This design was run with a modified .lib file in place of the original IHP SG13G2 PDK's. Gate delays, capacitances and power were changed (see the excerpt below), so these are not the results of the original IHP SG13G2. The PDK's .lef, .gds and wire RC files are unchanged.

**config.mk**
```make
export PLATFORM = ihp-sg13g2
export DESIGN_NAME = csr_uart_tx
export DESIGN_NICKNAME = d
export VERILOG_FILES = /design/src/rtl/csr_uart_tx.sv
export SDC_FILE = /design/constraint.sdc
export NUM_CORES = 1
export LEC_CHECK = 0
export BUFFER_PORTS_ARGS = -buffer_cell sg13g2_buf_2
export CAP_MARGIN = 20
export CORE_MARGIN = 20
export CORE_UTILIZATION = 50
export DETAILED_ROUTE_END_ITERATION = 10
export LIB_FILES = /design/modified/sg13g2_stdcell_typ_1p20V_25C.lib
export PLACE_DENSITY = 0.82
export SYNTH_ARGS = -nofsm -noshare
export SYNTH_HDL_FRONTEND = slang
export SYNTH_SLANG_ARGS = --single-unit
```
**constraint.sdc**
```tcl
create_clock -name clk_i -period 1.62 [get_ports clk_i]
set_clock_uncertainty 0.1 [all_clocks]
set_input_delay 0.243 -clock clk_i [delete_from_list [all_inputs] [get_ports clk_i]]
set_output_delay 0.243 -clock clk_i [all_outputs]
set_load 0.01 [all_outputs]
```
**src/rtl/csr_uart_tx.sv**
```systemverilog
// CSR-mapped 8N1 UART transmitter with a 4-entry byte FIFO.
// The status register reports busy/full/overrun/count; overrun is sticky until written with bit 2 set.
module csr_uart_tx #(
    parameter logic [11:0] ADDR_DATA = 12'h7C0,
    parameter logic [11:0] ADDR_STAT = 12'h7C1,
    parameter int          BAUD_DIV  = 434
) (
    input  logic        clk_i,
    input  logic        reset_i,
    input  logic [11:0] cadr_i,
    input  logic        coe_i,
    input  logic        cwe_i,
    input  logic [63:0] cdat_i,
    output logic [63:0] cdat_o,
    output logic        cvalid_o,
    output logic        txd_o
);

    typedef enum logic [1:0] {IDLE, START, DATA, STOP} state_t;

    localparam logic [15:0] RELOAD = 16'(BAUD_DIV - 1);

    state_t      state_q, state_d;
    logic [7:0]  mem_q [4];
    logic [1:0]  wptr_q, rptr_q;
    logic [2:0]  count_q;
    logic        overrun_q;
    logic [15:0] baud_q, baud_d;
    logic [2:0]  bit_q, bit_d;
    logic [7:0]  shreg_q, shreg_d;
    logic        txd_q, txd_d;
    logic        pop;

    logic hit_data, hit_stat, busy, full, baud_done;
    logic push_req, push_ok, ovr_clr;
    logic unused_cdat;

    assign unused_cdat = ^cdat_i[63:8];

    assign hit_data  = (cadr_i == ADDR_DATA);
    assign hit_stat  = (cadr_i == ADDR_STAT);
    assign cvalid_o  = (hit_data | hit_stat) & (coe_i | cwe_i);
    assign busy      = (state_q != IDLE) | (count_q != 3'd0);
    assign full      = (count_q == 3'd4);
    assign baud_done = (baud_q == 16'd0);
    assign push_req  = cwe_i & hit_data;
    // A full FIFO still accepts a byte when the shifter drains one at the same edge.
    assign push_ok   = push_req & (~full | pop);
    assign ovr_clr   = cwe_i & hit_stat & cdat_i[2];
    assign txd_o     = txd_q;

    always_comb begin
        cdat_o = '0;
        if (coe_i && hit_stat) begin
            cdat_o[5:0] = {count_q, overrun_q, full, busy};
        end
    end

    always_ff @(posedge clk_i) begin
        if (reset_i) begin
            state_q <= IDLE;
        end else begin
            state_q <= state_d;
        end
    end

    always_comb begin
        state_d = state_q;
        baud_d  = baud_q;
        bit_d   = bit_q;
        shreg_d = shreg_q;
        pop     = 1'b0;
        case (state_q)
            IDLE: begin
                if (count_q != 3'd0) begin
                    pop     = 1'b1;
                    shreg_d = mem_q[rptr_q];
                    state_d = START;
                    baud_d  = RELOAD;
                end
            end
            START: begin
                if (baud_done) begin
                    state_d = DATA;
                    baud_d  = RELOAD;
                    bit_d   = 3'd0;
                end else begin
                    baud_d = baud_q - 16'd1;
                end
            end
            DATA: begin
                if (baud_done) begin
                    baud_d = RELOAD;
                    if (bit_q == 3'd7) begin
                        state_d = STOP;
                    end else begin
                        bit_d   = bit_q + 3'd1;
                        shreg_d = shreg_q >> 1;
                    end
                end else begin
                    baud_d = baud_q - 16'd1;
                end
            end
            STOP: begin
                if (baud_done) begin
                    // Chain straight into the next frame when more bytes are queued.
                    if (count_q != 3'd0) begin
                        pop     = 1'b1;
                        shreg_d = mem_q[rptr_q];
                        state_d = START;
                        baud_d  = RELOAD;
                    end else begin
                        state_d = IDLE;
                        baud_d  = 16'd0;
                    end
                end else begin
                    baud_d = baud_q - 16'd1;
                end
            end
            default: begin
                state_d = IDLE;
                baud_d  = 16'd0;
            end
        endcase

        txd_d = 1'b1;
        if (state_d == START) begin
            txd_d = 1'b0;
        end else if (state_d == DATA) begin
            txd_d = shreg_d[0];
        end
    end

    always_ff @(posedge clk_i) begin
        if (reset_i) begin
            wptr_q    <= 2'd0;
            rptr_q    <= 2'd0;
            count_q   <= 3'd0;
            overrun_q <= 1'b0;
            baud_q    <= 16'd0;
            bit_q     <= 3'd0;
            shreg_q   <= 8'd0;
            txd_q     <= 1'b1;
        end else begin
            baud_q  <= baud_d;
            bit_q   <= bit_d;
            shreg_q <= shreg_d;
            txd_q   <= txd_d;
            if (push_ok) begin
                wptr_q <= wptr_q + 2'd1;
            end
            if (pop) begin
                rptr_q <= rptr_q + 2'd1;
            end
            case ({push_ok, pop})
                2'b10:   count_q <= count_q + 3'd1;
                2'b01:   count_q <= count_q - 3'd1;
                default: count_q <= count_q;
            endcase
            if (push_req && !push_ok) begin
                overrun_q <= 1'b1;
            end else if (ovr_clr) begin
                overrun_q <= 1'b0;
            end
        end
    end

    always_ff @(posedge clk_i) begin
        if (!reset_i && push_ok) begin
            mem_q[wptr_q] <= cdat_i[7:0];
        end
    end

endmodule

```
**ihp-sg13g2_excerpts/config.mk**
```make
# Some lines of ihp-sg13g2/config.mk
# The design's config.mk overrides what is set with ?=.
export DONT_USE_CELLS += \
sg13g2_lgcp_1 \
sg13g2_sighold \
sg13g2_slgcp_1 \
sg13g2_dfrbp_2
export IO_PLACER_V ?= Metal2
export IO_PLACER_H ?= Metal3
export CORE_MARGIN ?= 17.5
export PLACE_DENSITY ?= 0.65
export MIN_ROUTING_LAYER    ?= Metal2
export MAX_ROUTING_LAYER    ?= Metal5
```
**ihp-sg13g2_excerpts/tech.lef**
```lef
# Some lines of ihp-sg13g2/lef/sg13g2_tech.lef
LAYER Metal2
  TYPE ROUTING ;
  DIRECTION VERTICAL ;
  PITCH 0.48 ;
  WIDTH 0.20 ;
END Metal2
LAYER Metal3
  TYPE ROUTING ;
  DIRECTION HORIZONTAL ;
  PITCH 0.42 ;
  WIDTH 0.20 ;
END Metal3
LAYER Metal4
  TYPE ROUTING ;
  DIRECTION VERTICAL ;
  PITCH 0.48 ;
  WIDTH 0.20 ;
END Metal4
LAYER Metal5
  TYPE ROUTING ;
  DIRECTION HORIZONTAL ;
  PITCH 0.42 ;
  WIDTH 0.20 ;
END Metal5
# Some lines of ihp-sg13g2/lef/sg13g2_stdcell.lef
SITE CoreSite
  CLASS CORE ;
  SIZE 0.48 BY 3.78 ;
END CoreSite
```
**ihp-sg13g2_excerpts/setRC.tcl**
```tcl
# Some lines of ihp-sg13g2/setRC.tcl
# kohm/um and pF/um, for estimates until the routed wires are extracted.
set_layer_rc -layer Metal2 -resistance 2.53519E-03 -capacitance 1.69121E-04
set_layer_rc -layer Metal3 -resistance 1.54329E-03 -capacitance 1.82832E-04
set_layer_rc -layer Metal4 -resistance 6.31424E-04 -capacitance 1.66454E-04
set_layer_rc -layer Metal5 -resistance 6.84051E-04 -capacitance 8.57431E-05
set_wire_rc -signal -resistance 2.07259E-03 -capacitance 1.73072E-04
set_wire_rc -clock -resistance 2.48603E-03 -capacitance 1.44812E-04
```
**ihp-sg13g2_excerpts/modified/cells.lib**
```liberty
/* modified .lib: these are not the original PDK's values */
/* Excerpt of the modified library that the flow read. Cells: for some kinds of gate, the type with
   the most total area after synthesis (run 1). It also covers part of the worst setup path after
   synthesis (run 1). Delay tables are given for some arcs of that path, cut to the rows and columns
   near its slews and loads. Of an arc's conditions, only those that set its delay on the path are
   kept. The other tables are samples, cut to their first index points. Everything else is left out.
   */
/* /design/modified/sg13g2_stdcell_typ_1p20V_25C.lib (modified) */
library (sg13g2_stdcell_typ_1p20V_25C) {
  delay_model : table_lookup;
  capacitive_load_unit (1,pf);
  leakage_power_unit : "1pW";
  time_unit : "1ns";
  voltage_unit : "1V";
  nom_voltage : 1.2;
  power_lut_template (POWER_7x7ds1) {
    variable_1 : input_transition_time;
    variable_2 : total_output_net_capacitance;
  }
  lu_table_template (TIMING_DELAY_7x7ds1) {
    variable_1 : input_net_transition;
    variable_2 : total_output_net_capacitance;
  }
  power_lut_template (passive_POWER_7x1ds1) {
    variable_1 : input_transition_time;
  }
  cell (sg13g2_a21oi_1) {
    area : 9.072;
    cell_leakage_power : 92.7264;
    pin (Y) {
      direction : "output";
      function : "!((A1*A2)+B1)";
    }
    pin (A1) {
      direction : "input";
      capacitance : 0.00352629;
      rise_capacitance : 0.00349353;
      fall_capacitance : 0.00355905;
    }
    pin (A2) {
      direction : "input";
      capacitance : 0.0035679;
      rise_capacitance : 0.00362211;
      fall_capacitance : 0.0035137;
    }
    pin (B1) {
      direction : "input";
      capacitance : 0.0033676;
      rise_capacitance : 0.0034501;
      fall_capacitance : 0.00328511;
    }
  }
  cell (sg13g2_a221oi_1) {
    area : 14.5152;
    pin (Y) {
      direction : "output";
      function : "!((A1*A2)+(B1*B2)+C1)";
      timing () {
        related_pin : "B1";
        timing_sense : negative_unate;
        timing_type : combinational;
        when : "(A1 * !A2 * B2 * !C1)";
        cell_fall (TIMING_DELAY_7x7ds1) {
          index_1 ("0.0186, 0.0966");
          index_2 ("0.001, 0.0234");
          values ( \
            "0.034731, 0.106813", \
            "0.0586988, 0.138979" \
          );
        }
      }
    }
    pin (A1) {
      direction : "input";
      capacitance : 0.00347086;
      rise_capacitance : 0.00344126;
      fall_capacitance : 0.00350046;
    }
    pin (A2) {
      direction : "input";
      capacitance : 0.00351289;
      rise_capacitance : 0.00356939;
      fall_capacitance : 0.0034564;
    }
    pin (B1) {
      direction : "input";
      capacitance : 0.0034217;
      rise_capacitance : 0.00341197;
      fall_capacitance : 0.00343143;
    }
    pin (B2) {
      direction : "input";
      capacitance : 0.00353409;
      rise_capacitance : 0.00360974;
      fall_capacitance : 0.00345845;
    }
    pin (C1) {
      direction : "input";
      capacitance : 0.0033414;
      rise_capacitance : 0.00343204;
      fall_capacitance : 0.00325076;
    }
  }
  cell (sg13g2_and2_1) {
    area : 9.072;
    cell_leakage_power : 77.0616;
    pin (X) {
      direction : "output";
      function : "(A*B)";
    }
    pin (A) {
      direction : "input";
      capacitance : 0.00274596;
      rise_capacitance : 0.00274792;
      fall_capacitance : 0.002744;
    }
    pin (B) {
      direction : "input";
      capacitance : 0.00273901;
      rise_capacitance : 0.00279666;
      fall_capacitance : 0.00268136;
    }
  }
  cell (sg13g2_and4_1) {
    area : 14.5152;
    pin (X) {
      direction : "output";
      function : "(A*B*C*D)";
      timing () {
        related_pin : "D";
        timing_sense : positive_unate;
        timing_type : combinational;
        cell_rise (TIMING_DELAY_7x7ds1) {
          index_1 ("0.0966, 0.174");
          index_2 ("0.001, 0.0234, 0.039");
          values ( \
            "0.134095, 0.200678, 0.236998", \
            "0.150518, 0.217938, 0.254249" \
          );
        }
      }
    }
    pin (A) {
      direction : "input";
      capacitance : 0.00255935;
      rise_capacitance : 0.00254491;
      fall_capacitance : 0.00257379;
    }
    pin (B) {
      direction : "input";
      capacitance : 0.00269545;
      rise_capacitance : 0.00273268;
      fall_capacitance : 0.00265821;
    }
    pin (C) {
      direction : "input";
      capacitance : 0.00269049;
      rise_capacitance : 0.00273777;
      fall_capacitance : 0.0026432;
    }
    pin (D) {
      direction : "input";
      capacitance : 0.00269908;
      rise_capacitance : 0.00275656;
      fall_capacitance : 0.00264159;
    }
  }
  cell (sg13g2_buf_1) {
    area : 7.2576;
    cell_leakage_power : 52.9522;
    pin (X) {
      direction : "output";
      function : "A";
      internal_power () {
        related_pin : "A";
        rise_power (POWER_7x7ds1) {
          index_1 ("0.0186, 0.0966, 0.174");
          index_2 ("0.001, 0.0234");
          values ( \
            "0.00760018, 0.00814548", \
            "0.00723926, 0.00768622", \
            "0.00728978, 0.00761767" \
          );
        }
      }
    }
    pin (A) {
      direction : "input";
      capacitance : 0.00258026;
      rise_capacitance : 0.00261371;
      fall_capacitance : 0.00254682;
    }
  }
  cell (sg13g2_buf_8) {
    area : 23.5872;
    pin (X) {
      direction : "output";
      function : "A";
      timing () {
        related_pin : "A";
        timing_sense : positive_unate;
        timing_type : combinational;
        cell_rise (TIMING_DELAY_7x7ds1) {
          index_1 ("0.0186, 0.0966");
          index_2 ("0.001, 0.1872, 0.312");
          values ( \
            "0.0715141, 0.16475, 0.2209", \
            "0.119908, 0.21465, 0.270609" \
          );
        }
      }
    }
    pin (A) {
      direction : "input";
      capacitance : 0.00976499;
      rise_capacitance : 0.00992809;
      fall_capacitance : 0.0096019;
    }
  }
  cell (sg13g2_dfrbpq_1) {
    area : 48.9888;
    cell_leakage_power : 214.417;
    pin (Q) {
      direction : "output";
      function : "IQ";
      timing () {
        related_pin : "CLK";
        timing_sense : non_unate;
        timing_type : rising_edge;
        cell_fall (TIMING_DELAY_7x7ds1) {
          index_1 ("0.0186, 0.0966");
          index_2 ("0.0234, 0.039");
          values ( \
            "0.190297, 0.221795", \
            "0.224636, 0.256259" \
          );
        }
      }
    }
    pin (CLK) {
      direction : "input";
      capacitance : 0.00315744;
      rise_capacitance : 0.00338506;
      fall_capacitance : 0.00289187;
      internal_power () {
        rise_power (passive_POWER_7x1ds1) {
          index_1 ("0.0186, 0.0966");
          values ( \
            "0.0135876, 0.0131124" \
          );
        }
      }
    }
    pin (D) {
      direction : "input";
      capacitance : 0.00161837;
      rise_capacitance : 0.00160686;
      fall_capacitance : 0.00162988;
    }
    pin (RESET_B) {
      direction : "input";
      capacitance : 0.00579879;
      rise_capacitance : 0.00581011;
      fall_capacitance : 0.00578935;
    }
    ff (IQ,IQN) {
      clear : "RESET_B'";
      clocked_on : "CLK";
      next_state : "D";
    }
  }
  cell (sg13g2_inv_1) {
    area : 5.4432;
    cell_leakage_power : 30.8716;
    pin (Y) {
      direction : "output";
      function : "!(A)";
      timing () {
        related_pin : "A";
        timing_sense : negative_unate;
        timing_type : combinational;
        cell_rise (TIMING_DELAY_7x7ds1) {
          index_1 ("0.0186, 0.0966");
          index_2 ("0.001, 0.0234");
          values ( \
            "0.0259115, 0.10697", \
            "0.0501901, 0.160498" \
          );
        }
      }
    }
    pin (A) {
      direction : "input";
      capacitance : 0.00401443;
      rise_capacitance : 0.00408688;
      fall_capacitance : 0.00394199;
    }
  }
  cell (sg13g2_mux2_1) {
    area : 18.144;
    cell_leakage_power : 140.413;
    pin (X) {
      direction : "output";
      function : "(!S*A0)+(S*A1)";
      timing () {
        related_pin : "S";
        timing_sense : negative_unate;
        timing_type : combinational;
        when : "(A0 * !A1)";
        cell_fall (TIMING_DELAY_7x7ds1) {
          index_1 ("0.174, 0.3294, 0.6408");
          index_2 ("0.001, 0.0234, 0.039");
          values ( \
            "0.143017, 0.191773, 0.218708", \
            "0.165599, 0.214425, 0.241285", \
            "0.198629, 0.247472, 0.274403" \
          );
        }
      }
      internal_power () {
        related_pin : "S";
        rise_power (POWER_7x7ds1) {
          index_1 ("0.0186, 0.0966");
          index_2 ("0.001, 0.0234, 0.039");
          values ( \
            "0.0107106, 0.0111597, 0.0111921", \
            "0.0106028, 0.0110291, 0.0110981" \
          );
        }
      }
    }
    pin (A0) {
      direction : "input";
      capacitance : 0.00300299;
      rise_capacitance : 0.00304885;
      fall_capacitance : 0.00295713;
    }
    pin (A1) {
      direction : "input";
      capacitance : 0.00311538;
      rise_capacitance : 0.00316105;
      fall_capacitance : 0.00306971;
    }
    pin (S) {
      direction : "input";
      capacitance : 0.00545433;
      rise_capacitance : 0.00550432;
      fall_capacitance : 0.00540435;
    }
  }
  cell (sg13g2_nand3_1) {
    area : 9.072;
    cell_leakage_power : 66.2604;
    pin (Y) {
      direction : "output";
      function : "!(A*B*C)";
      timing () {
        related_pin : "A";
        timing_sense : negative_unate;
        timing_type : combinational;
        cell_rise (TIMING_DELAY_7x7ds1) {
          index_1 ("0.0186, 0.0966");
          index_2 ("0.001, 0.0234");
          values ( \
            "0.02485, 0.0867056", \
            "0.0478154, 0.128397" \
          );
        }
      }
    }
    pin (A) {
      direction : "input";
      capacitance : 0.00368611;
      rise_capacitance : 0.00373215;
      fall_capacitance : 0.00364006;
    }
    pin (B) {
      direction : "input";
      capacitance : 0.00385215;
      rise_capacitance : 0.00398708;
      fall_capacitance : 0.00371721;
    }
    pin (C) {
      direction : "input";
      capacitance : 0.00381334;
      rise_capacitance : 0.00396832;
      fall_capacitance : 0.00365836;
    }
  }
  cell (sg13g2_nor2_1) {
    area : 7.2576;
    cell_leakage_power : 40.6325;
    pin (Y) {
      direction : "output";
      function : "!(A+B)";
    }
    pin (A) {
      direction : "input";
      capacitance : 0.0040137;
      rise_capacitance : 0.00397608;
      fall_capacitance : 0.00405132;
    }
    pin (B) {
      direction : "input";
      capacitance : 0.00385316;
      rise_capacitance : 0.00395046;
      fall_capacitance : 0.00375585;
    }
  }
  cell (sg13g2_nor4_2) {
    area : 21.7728;
    pin (Y) {
      direction : "output";
      function : "!(A+B+C+D)";
      timing () {
        related_pin : "D";
        timing_sense : negative_unate;
        timing_type : combinational;
        cell_rise (TIMING_DELAY_7x7ds1) {
          index_1 ("0.0186, 0.0966");
          index_2 ("0.001, 0.0468, 0.078");
          values ( \
            "0.0479447, 0.261734, 0.403961", \
            "0.0666336, 0.281459, 0.424236" \
          );
        }
      }
    }
    pin (A) {
      direction : "input";
      capacitance : 0.00760172;
      rise_capacitance : 0.0075139;
      fall_capacitance : 0.00768953;
    }
    pin (B) {
      direction : "input";
      capacitance : 0.00754665;
      rise_capacitance : 0.00752375;
      fall_capacitance : 0.00756954;
    }
    pin (C) {
      direction : "input";
      capacitance : 0.00748712;
      rise_capacitance : 0.0075242;
      fall_capacitance : 0.00745004;
    }
    pin (D) {
      direction : "input";
      capacitance : 0.00730484;
      rise_capacitance : 0.00754866;
      fall_capacitance : 0.00706102;
    }
  }
  cell (sg13g2_o21ai_1) {
    area : 9.072;
    cell_leakage_power : 48.1232;
    pin (Y) {
      direction : "output";
      function : "!((A1+A2)*B1)";
      timing () {
        related_pin : "A1";
        timing_sense : negative_unate;
        timing_type : combinational;
        cell_rise (TIMING_DELAY_7x7ds1) {
          index_1 ("0.0186, 0.0966");
          index_2 ("0.001, 0.0234, 0.039");
          values ( \
            "0.0802098, 0.268352, 0.397181", \
            "0.114418, 0.307238, 0.436406" \
          );
        }
      }
    }
    pin (A1) {
      direction : "input";
      capacitance : 0.00421444;
      rise_capacitance : 0.00433023;
      fall_capacitance : 0.00409865;
    }
    pin (A2) {
      direction : "input";
      capacitance : 0.00417575;
      rise_capacitance : 0.00440942;
      fall_capacitance : 0.00394207;
    }
    pin (B1) {
      direction : "input";
      capacitance : 0.00401204;
      rise_capacitance : 0.00412453;
      fall_capacitance : 0.00389955;
    }
  }
  cell (sg13g2_or2_1) {
    area : 9.072;
    cell_leakage_power : 64.3412;
    pin (X) {
      direction : "output";
      function : "(A+B)";
    }
    pin (A) {
      direction : "input";
      capacitance : 0.00237;
      rise_capacitance : 0.00236093;
      fall_capacitance : 0.00237906;
    }
    pin (B) {
      direction : "input";
      capacitance : 0.00220524;
      rise_capacitance : 0.002255;
      fall_capacitance : 0.00215546;
    }
  }
  cell (sg13g2_or2_2) {
    area : 10.8864;
    pin (X) {
      direction : "output";
      function : "(A+B)";
      timing () {
        related_pin : "A";
        timing_sense : positive_unate;
        timing_type : combinational;
        cell_fall (TIMING_DELAY_7x7ds1) {
          index_1 ("0.0966, 0.174, 0.3294");
          index_2 ("0.001, 0.0468");
          values ( \
            "0.145176, 0.220988", \
            "0.167915, 0.244763", \
            "0.203727, 0.284061" \
          );
        }
      }
    }
    pin (A) {
      direction : "input";
      capacitance : 0.00235785;
      rise_capacitance : 0.0023466;
      fall_capacitance : 0.00236911;
    }
    pin (B) {
      direction : "input";
      capacitance : 0.00219228;
      rise_capacitance : 0.00224259;
      fall_capacitance : 0.00214197;
    }
  }
  cell (sg13g2_tiehi) {
    area : 7.2576;
    cell_leakage_power : 30.1944;
    pin (L_HI) {
      direction : "output";
      function : "1";
    }
  }
  cell (sg13g2_xnor2_1) {
    area : 14.5152;
    cell_leakage_power : 151.918;
    pin (Y) {
      direction : "output";
      function : "!(A^B)";
      timing () {
        related_pin : "A";
        timing_sense : non_unate;
        timing_type : combinational;
        cell_rise (TIMING_DELAY_7x7ds1) {
          index_1 ("0.0186, 0.0966, 0.174");
          index_2 ("0.001, 0.0234, 0.039");
          values ( \
            "0.069083, 0.236747, 0.350961", \
            "0.104061, 0.2776, 0.392276", \
            "0.12579, 0.312886, 0.428553" \
          );
        }
      }
    }
    pin (A) {
      direction : "input";
      capacitance : 0.00764563;
      rise_capacitance : 0.00769077;
      fall_capacitance : 0.0076005;
    }
    pin (B) {
      direction : "input";
      capacitance : 0.0069201;
      rise_capacitance : 0.00694907;
      fall_capacitance : 0.00689113;
    }
  }
}
```
The following results are with the modified .lib, not the original.
---- Word-level counts from Yosys, hierarchy flattened ----
Memory sizes are Yosys's and may differ from the RTL's. A register that Yosys moved wholly into a read port is not among the register bits.
Index checks and enable logic that the tools add are counted.
Widths: inputs -> output; s select.
word-level totals
  word-level logic and storage cells ...... 93
  register bits ........................... 38
  bits of input ports ..................... 80
  output and inout port bits .............. 66
  memories ................................ 1
  bits in writable memories ............... 32
memories
  memory  depth  bits a word  read ports  clocked after memory_dff  wr ports  RTL line  RTL
  mem_q   4      8            1           1                         1         24        logic [7:0] mem_q [4];
cells by class
  reductions and logical operators ........ 16
  multiplexer cells ....................... 34
  equality and inequality tests ........... 16
  bitwise gates (word level) .............. 10
  add/subtract/negate cells ............... 6
operators with widths
  kind                   number
  $mux 16                3
  $pmux 16 s3            1
  $mux 8                 4
  $eq 12x11->1 const B   2
  $pmux 8 s3             1
  $logic_not 16->1       1
  $sub 16x1->16 const B  1
  $mux 2                 7
  $pmux 3 s2             2
  $ne 2x2->1 const B     5
  $mux 1                 9
  $mux 3                 3
  $mux 9                 1
  $eq 2x2->1 const B     4
  $pmux 2 s4             1
  $reduce_and 4->1       2
  $reduce_bool 2->1      4
  $add 3x1->3 const B    2
  $eq 2x1->1 const B     3
  $eq 3x3->1 const B     2
  $mux 6                 1
  $reduce_bool 3->1      2
  $and 1x1->1            5
  $add 2x1->2 const B    2
  8 further kinds        14

---- Logic depth before layout (Yosys ltp) ----
Gate-level depths: netlist (run 1).
  depth in word-level cells ............... 9
  depth in mapped cells ................... 9
  gate-level depth less buffers ........... 6

---- Worst setup path after synthesis (run 1) ----
Ideal clock, no wire load.
  kind .................................... register to register
  start ................................... register baud_q[10]
  end ..................................... memory mem_q[0][0]
  required time ........................... 1.412 ns
  library setup time ...................... 0.108 ns
  data arrival time ....................... 1.269 ns
  stages on the path, launching flop included .. 8
  path buffers ............................ 1
  slack ................................... 0.143 ns
  clock period less this slack ............ 1.477 ns
  path through ............................ dfrbpq_1 -> nor4_2 -> and4_1 -> buf_8 -> a221oi_1 -> or2_2 -> nor4_2 -> mux2_1
on the way
  cells in the longest elaborated chain, start to end .. 8
ends and longest elaborated chain
  item                          RTL line  RTL
  from (decl)                   28        logic [15:0] baud_q, baud_d;
  from (signal assigned)        145       baud_q <= baud_d;
  $logic_not 16->1              45        assign baud_done = (baud_q == 16'd0);
  $mux 1                        105       if (baud_done) begin
  $pmux 1 s2                    73        case (state_q)
  $or 1x1->1                    48        assign push_ok = push_req & (~full | pop);
  $and 1x1->1                   48
  $logic_and 1x1->1             169       if (!reset_i && push_ok) begin
  $mux 1                        169
  $mux 1 (implied by the code)  170       mem_q[wptr_q] <= cdat_i[7:0];
  to (decl)                     24
Every way passes these cells.

---- Worst setup path in the final report (run 1) ----
  start ................................... register baud_q[11]
  end ..................................... memory mem_q[1][1]
Same word-level chain as after synthesis.

---- Cells and area after synthesis (run 1), for the excerpt's cell types ----
cells by type
  library cell      number  area of all instances (um2)
  dfrbpq_1          72      3527.2
  mux2_1            33      598.8
  buf_1             67      486.3
  o21ai_1           32      290.3
  nor2_1            38      275.8
  a21oi_1           20      181.4
  nand3_1           18      163.3
  a221oi_1          9       130.6
  xnor2_1           8       116.1
  inv_1             17      92.5
  and2_1            7       63.5
  nor4_2            2       43.5
  and4_1            2       29.0
  buf_8             1       23.6
  or2_1             2       18.1
  or2_2             1       10.9
  tiehi             1       7.3
  other types (20)  109     1307.7
  total             439     7366.0

---- Worst setup path after synthesis (run 1), arc by arc ----
Ideal clock, no wire load.
launch
  kind .................................... register to register
  launch clock arrival .................... 0.0000 ns
arcs
  library cell  arc       transitions   input transition (ns)  fanout  load capacitance (pF)  cell delay (ns)  arrival at the output (ns)
  dfrbpq_1      CLK -> Q  rise -> fall  0.0000                 4       0.0235                 0.1824           0.1824
  nor4_2        A -> Y    fall -> rise  0.0720                 3       0.0102                 0.1417           0.3241
  and4_1        D -> X    rise -> rise  0.1145                 1       0.0099                 0.1645           0.4886
  buf_8         A -> X    rise -> rise  0.0524                 8       0.0286                 0.1064           0.5950
  a221oi_1      B1 -> Y   rise -> fall  0.0373                 4       0.0140                 0.0836           0.6785
  or2_2         A -> X    fall -> fall  0.1017                 2       0.0140                 0.1681           0.8466
  nor4_2        D -> Y    fall -> rise  0.0484                 8       0.0440                 0.2563           1.1030
  mux2_1        S -> X    rise -> fall  0.3244                 1       0.0016                 0.1662           1.2692
end of the path
  data arrival time ....................... 1.2692 ns
  required time ........................... 1.4118 ns
  slack ................................... 0.1426 ns

The following results are with the modified .lib, not the original.
==> flow_summary.ini, run 1 <==
[run_status]
run_status = complete, but fails checks
failed_checks = max-fanout violations

[routing]
routedWlPerCell_um = 24.1
initialDrtViolationCount = 205
drt-total-wl_mm = 14.3
dr.pass1.iters = 4
via_per_inst = 5.62
drtAntennaViolNets = 0
via_count = 3328
drc_errors = 0

[cells_and_area]
multi_input_area_mm2 = 0.00311
drive_above_1_share = 0.123
finish.cell_count_without_fillers = 592
layout.cells.most_common_list = sg13g2_dfrbpq_1, sg13g2_tiehi, sg13g2_tielo
area_growth_pct = 21.4
fillers = 694
area.sequential_mm2 = 0.00353
total_inserted_antenna_cells = 0
layout.nets = 666

[critical_path]
critPathCaptureType = flip-flop
worstPathMaxFanout = 8
critical_path_class = flip-flop to flip-flop
worst_setup_path_start_kind = flip-flop
crit_required_ns = 1.88
critPathArrivalTime_ns = 1.84

[global_route]
grt_pass1_wl_mm = 21.8
grt_antenna_before_repair = 0
vias_in_the_first_global_route = 3208
grt_usage = 0.0734
pin_count_of_the_biggest_net_entering_global_routing = 17
grt_overflow_total = 0

[timing]
final_hold_viol_count = 0
fmaxAchievable_ghz = 0.630
report.final.setup_viol = 0
timing.final.max_slew_violations = 0
final_min_period_over_clock_period = 0.980
worst_tran_pin_value_ns = 0.343
pins_over_their_fanout_limit = 1
worst_slack_ns = 0.0329
fin_crit_ns = 1.59
timing.max_slew.rel_slack = 0.863

[synthesis]
synth.yosys.warnings = 1
postSynthAreaPerCell_um2 = 16.8
syn_inst = 439
synth.lib_cells_used.distinct = 37
yosys_register_bits = 72
syn_area_mm2 = 0.00737
ys_seq_area_frac = 0.479

[place]
place.port_buffers = 31
numPlacedInstances = 552
dpl.hpwl_mm = 11.0
place_congestion = 0.508
place_ws_ns = 0.0528

[clock_tree]
tritoncts = done
root_buffer_cell = sg13g2_buf_4
clk_transition_reported_paths_ns = 0.05
tritoncts_buffers = 17
insertion_delay_ns = 0.46
clockBufferDepth = 2
clock_sinks = 72
htreeDepth = 4

[floorplan]
placeable_core_area_mm2 = 0.0142
io_pins = 146
die_y_um = 161
rows = 31
design.die.area_mm2 = 0.0260
start_util = 0.520
dieWidth_um = 161
nWellTaps = 0

[pwr]
cellLeakagePower_nw = 195
power.ir.vdd_worst_v = 0.00813
cellPowerDensity_mw_per_mm2 = 531
power.total_mw = 4.75

[run]
max_cap_viol_count = 0

[worst_hold_path]
hold_path_class = input port to flip-flop
through the flow:
stage               hold slack, ns  utilization  instance area (um2)  setup TNS, ns
floorplan                    0.131            -                 8300              0
global placement             0.141        0.581                 8230              0
detailed placement           0.153        0.581                 8230              0
CTS                         0.0450        0.627                 8890              0
global route                0.0715        0.631                 8940         -0.370
finish                      0.0792        0.631                 8940              0
state kept, by name, indices dropped and copies added, names as in the netlist, named ones only:
register / cells
baud_q: 16
bit_q: 3
count_q: 3
mem_q: 32
overrun_q: 1
rptr_q: 2
shreg_q: 8
state_q: 2
txd_o: 1
wptr_q: 2
final timing paths:
kind / from / endpoint / slack, ns / cells past startpoint
max: baud_q[11] / mem_q[1][1] / 0.03 / 7
min: cadr_i[7] / wptr_q[0] / 0.08 / 5
max reg2reg: baud_q[11] / mem_q[1][1] / 0.03 / 7
min reg2reg: baud_q[15] / baud_q[15] / 0.16 / 2
layout make-up:
class | instances | area share
Clock buffer | 25 | 0.0520
Multi-Input combinational cell | 268 | 0.348
Timing Repair Buffer | 79 | 0.0883
Inverter | 18 | 0.0114
Tie cell | 130 | 0.106
Sequential cell | 72 | 0.395
worst max-delay path, cell delays in order (launching register included):
cell and delay [ns]:
sg13g2_dfrbpq_1 0.19, sg13g2_nor4_2 0.16, sg13g2_and4_2 0.23, sg13g2_a221oi_1 0.15
sg13g2_nor3_2 0.13, sg13g2_nand3b_1 0.21, sg13g2_buf_8 0.21, sg13g2_mux2_1 0.11
kinds of logic after synthesis:
family | Yosys count | synth area share
AND/OR/NAND/NOR | 140 | 0.172
buffers and inverters | 97 | 0.0985
AO/OA/AOI/OAI | 77 | 0.106
flip-flops | 72 | 0.479
multiplexers | 41 | 0.123
XOR/XNOR | 10 | 0.0197
other | 2 | 0.00197
where the power goes:
group / total (mW) / internal, mW / switching [mW]
logic: 0.146 / 0.0506 / 0.0955
registers: 2.94 / 2.94 / 0.000378
clock network: 1.66 / 1.13 / 0.532
synthesized netlist by cell type (all sizes together):
library cell	n	area [um2]
nand3b	2	25.4
and4	2	29.0
mux2	33	599
a21oi	20	181
and3	5	63.5
a221oi	9	131
o21ai	32	290
buf	79	626
and2	7	63.5
nand4	7	76.2
nor2b	8	72.6
nor2	39	287
mux4	8	305
or3	1	12.7
nand2	19	138
or2	3	29.0
nor3	17	161
a22oi	12	130
tielo	1	7.26
dfrbpq	72	3530
nand3	18	163
nand2b	6	54.4
tiehi	1	7.26
xnor2	8	116
a21o	4	50.8
xor2	2	29.0
inv	18	99.8
or4	1	14.5
nor4	5	76.2
timing repair:
item	4_1_cts	5_1_grt
setup buffers	0	4
setup endpoints to repair	1	17
pin swaps	0	1
endpoints found under the hold margin	34	0
gates resized for setup	2	4
hold buffers	12	0
metal layers:
layer,routed length [um],global-route usage
Metal5,0,0
Metal4,514,0
Metal3,5090,0.0939
Metal2,8670,0.215
(Power assumes the default switching activity.)
==> run 2, diff against run 1 <==
SETUP_SLACK_MARGIN = 0.05   (was not set)
The following results are with the modified .lib, not the original.
==> run 2 against run 1 <==
Effect of this change:
- the flow still finishes with violations (max-fanout violations)
- final cell count rose by 1.0%
- via count rose by 0.18%
- non-clock buffer count rose by 6
- largest power group unchanged
==> flow_summary.ini, run 2 (synthesized netlist as in run 1, its figures left out) <==
[clock_tree]
clk_transition_reported_paths_ns = 0.05
root_buffer_cell = sg13g2_buf_4
tritoncts = done
htreeDepth = 4
clock_sinks = 72
tritoncts_buffers = 17
insertion_delay_ns = 0.46
clockBufferDepth = 2

[floorplan]
io_pins = 146
dieWidth_um = 161
nWellTaps = 0
die_y_um = 161
design.die.area_mm2 = 0.0260
placeable_core_area_mm2 = 0.0142
rows = 31
start_util = 0.520

[cells_and_area]
postLayoutCellArea_mm2 = 0.00901
largest_reg_flops = 32
layout.nets = 672
layout.cells.most_common_list = sg13g2_tiehi, sg13g2_dfrbpq_1, sg13g2_tielo
layout_commonest_cell = sg13g2_tiehi
total_inserted_antenna_cells = 0
area_growth_pct = 22.3
finish.cell_count_without_fillers = 598
drive_above_1_share = 0.135
layout_top_registers = mem_q (32), baud_q (16), shreg_q (8)
fillers = 700
max_flop_register = mem_q

[run_status]
run_status = complete, but fails checks
failed_checks = max-fanout violations

[critical_path]
worst_r2r_path_depth = 7
crit_slowest_cell = sg13g2_and4_2
path_buf_inv = 1
critPathArrivalTime_ns = 1.78
critPathCaptureType = flip-flop
crit_chain = nor3_1, and4_2, a221oi_1, nor3_2, nand3b_1, buf_8, mux2_1
worst-path-stages = 7
path_delay_family = simple AND/OR/NAND/NOR gates
worstPathMaxFanout = 8
critical_path_class = flip-flop to flip-flop
worst_setup_path_start_kind = flip-flop
crit_required_ns = 1.88
slowest_delay_ns = 0.22

[timing]
fin_crit_ns = 1.52
timing.max_slew.rel_slack = 0.865
pins_over_their_fanout_limit = 1
worst_tran_pin_value_ns = 0.340
fmaxAchievable_ghz = 0.656
grt_setup_unrepaired = true
final_hold_viol_count = 0
worst_slack_ns = 0.0963
final_min_period_over_clock_period = 0.941
timing.final.max_slew_violations = 0
report.final.setup_viol = 0
setup-tns-final_ns = 0

[place]
dpl-instance-area_mm2 = 0.00823
numPlacedInstances = 552
place_ws_ns = 0.0528
place_congestion = 0.508
place.port_buffers = 31
dpl.hpwl_mm = 11.0

[routing]
drtAntennaViolNets = 0
initialDrtViolationCount = 201
routedWlPerCell_um = 24.0
dr.pass1.iters = 4
via_count = 3334
drc_errors = 0
via_per_inst = 5.58
drt-total-wl_mm = 14.4

[global_route]
grt_antenna_before_repair = 0
grt_pass1_wl_mm = 21.9
pin_count_of_the_biggest_net_entering_global_routing = 17
vias_in_the_first_global_route = 3220
grt_overflow_total = 0
grt_usage = 0.0741

[pwr]
cellLeakagePower_nw = 192
cellPowerDensity_mw_per_mm2 = 527
power.ir.vdd_worst_v = 0.00826
power.total_mw = 4.75

[worst_hold_path]
hold_path_class = input port to flip-flop
min_path_cells = 5

[run]
max_cap_viol_count = 0
==> run 2: changes by cell type in the layout (fill, tap and decap cells not counted) <==
cell | before | now
sg13g2_and3_1 | 5 | 4
sg13g2_dfrbpq_2 | 0 | 5
sg13g2_and3_2 | 0 | 1
sg13g2_dfrbpq_1 | 72 | 67
sg13g2_buf_8 | 18 | 19
sg13g2_buf_2 | 41 | 42
sg13g2_buf_1 | 30 | 34
==> run 2: layer usage <==
metal | wire, um | part of all wire | global-route usage | vias to the layer above
Metal1 | - | - | - | 1735
Metal4 | 537 | 0.037 | 0 | 0
Metal2 | 8640 | 0.60 | 0.217 | 1497
Metal5 | 0 | 0 | 0 | -
Metal3 | 5190 | 0.36 | 0.0947 | 102
==> run 2: worst register-to-register path, stage by stage, from the launching register on <==
cell and delay, ns:
sg13g2_dfrbpq_1 0.19, sg13g2_nor3_1 0.13, sg13g2_and4_2 0.22, sg13g2_a221oi_1 0.14
sg13g2_nor3_2 0.13, sg13g2_nand3b_1 0.19, sg13g2_buf_8 0.20, sg13g2_mux2_1 0.11
==> run 2: cell type report <==
| type | instances | area (um2) | share of cell area |
|---|---|---|---|
| inverters | 18 | 102 | 0.0113 |
| clock buffers | 25 | 464 | 0.0516 |
| repair buffers | 85 | 851 | 0.0944 |
| tie cells | 130 | 943 | 0.105 |
| multi-input cells | 268 | 3110 | 0.346 |
| flip-flops and latches | 72 | 3540 | 0.392 |
==> run 2: path summary, 6_finish.rpt <==
check,start,to,slack [ns]
setup / recovery,baud_q[4],mem_q[1][1],0.1
hold / removal,cadr_i[7],wptr_q[0],0.08
setup reg to reg,baud_q[4],mem_q[1][1],0.1
hold reg to reg,baud_q[15],baud_q[15],0.16
==> run 2: what timing repair did <==
item | in CTS | in global routing
hold buffers | 12 | 0
endpoints found under the hold margin | 34 | 0
setup endpoints to repair | 5 | 34
pin swaps | 1 | 5
setup buffers | 2 | 7
gates resized for setup | 9 | 6
==> run 2: through the flow <==
step | hold WS (ns) | utilization
floorplan | 0.131 | -
global placement | 0.141 | 0.581
detailed placement | 0.153 | 0.581
CTS | 0.0488 | 0.631
global route | 0.0658 | 0.636
finish | 0.0805 | 0.636
==> run 2: report_power, final <==
part	switching [mW]	internal [mW]	total, mW
registers	0.000378	2.94	2.94
logic	0.0955	0.0510	0.147
clock network	0.531	1.13	1.66
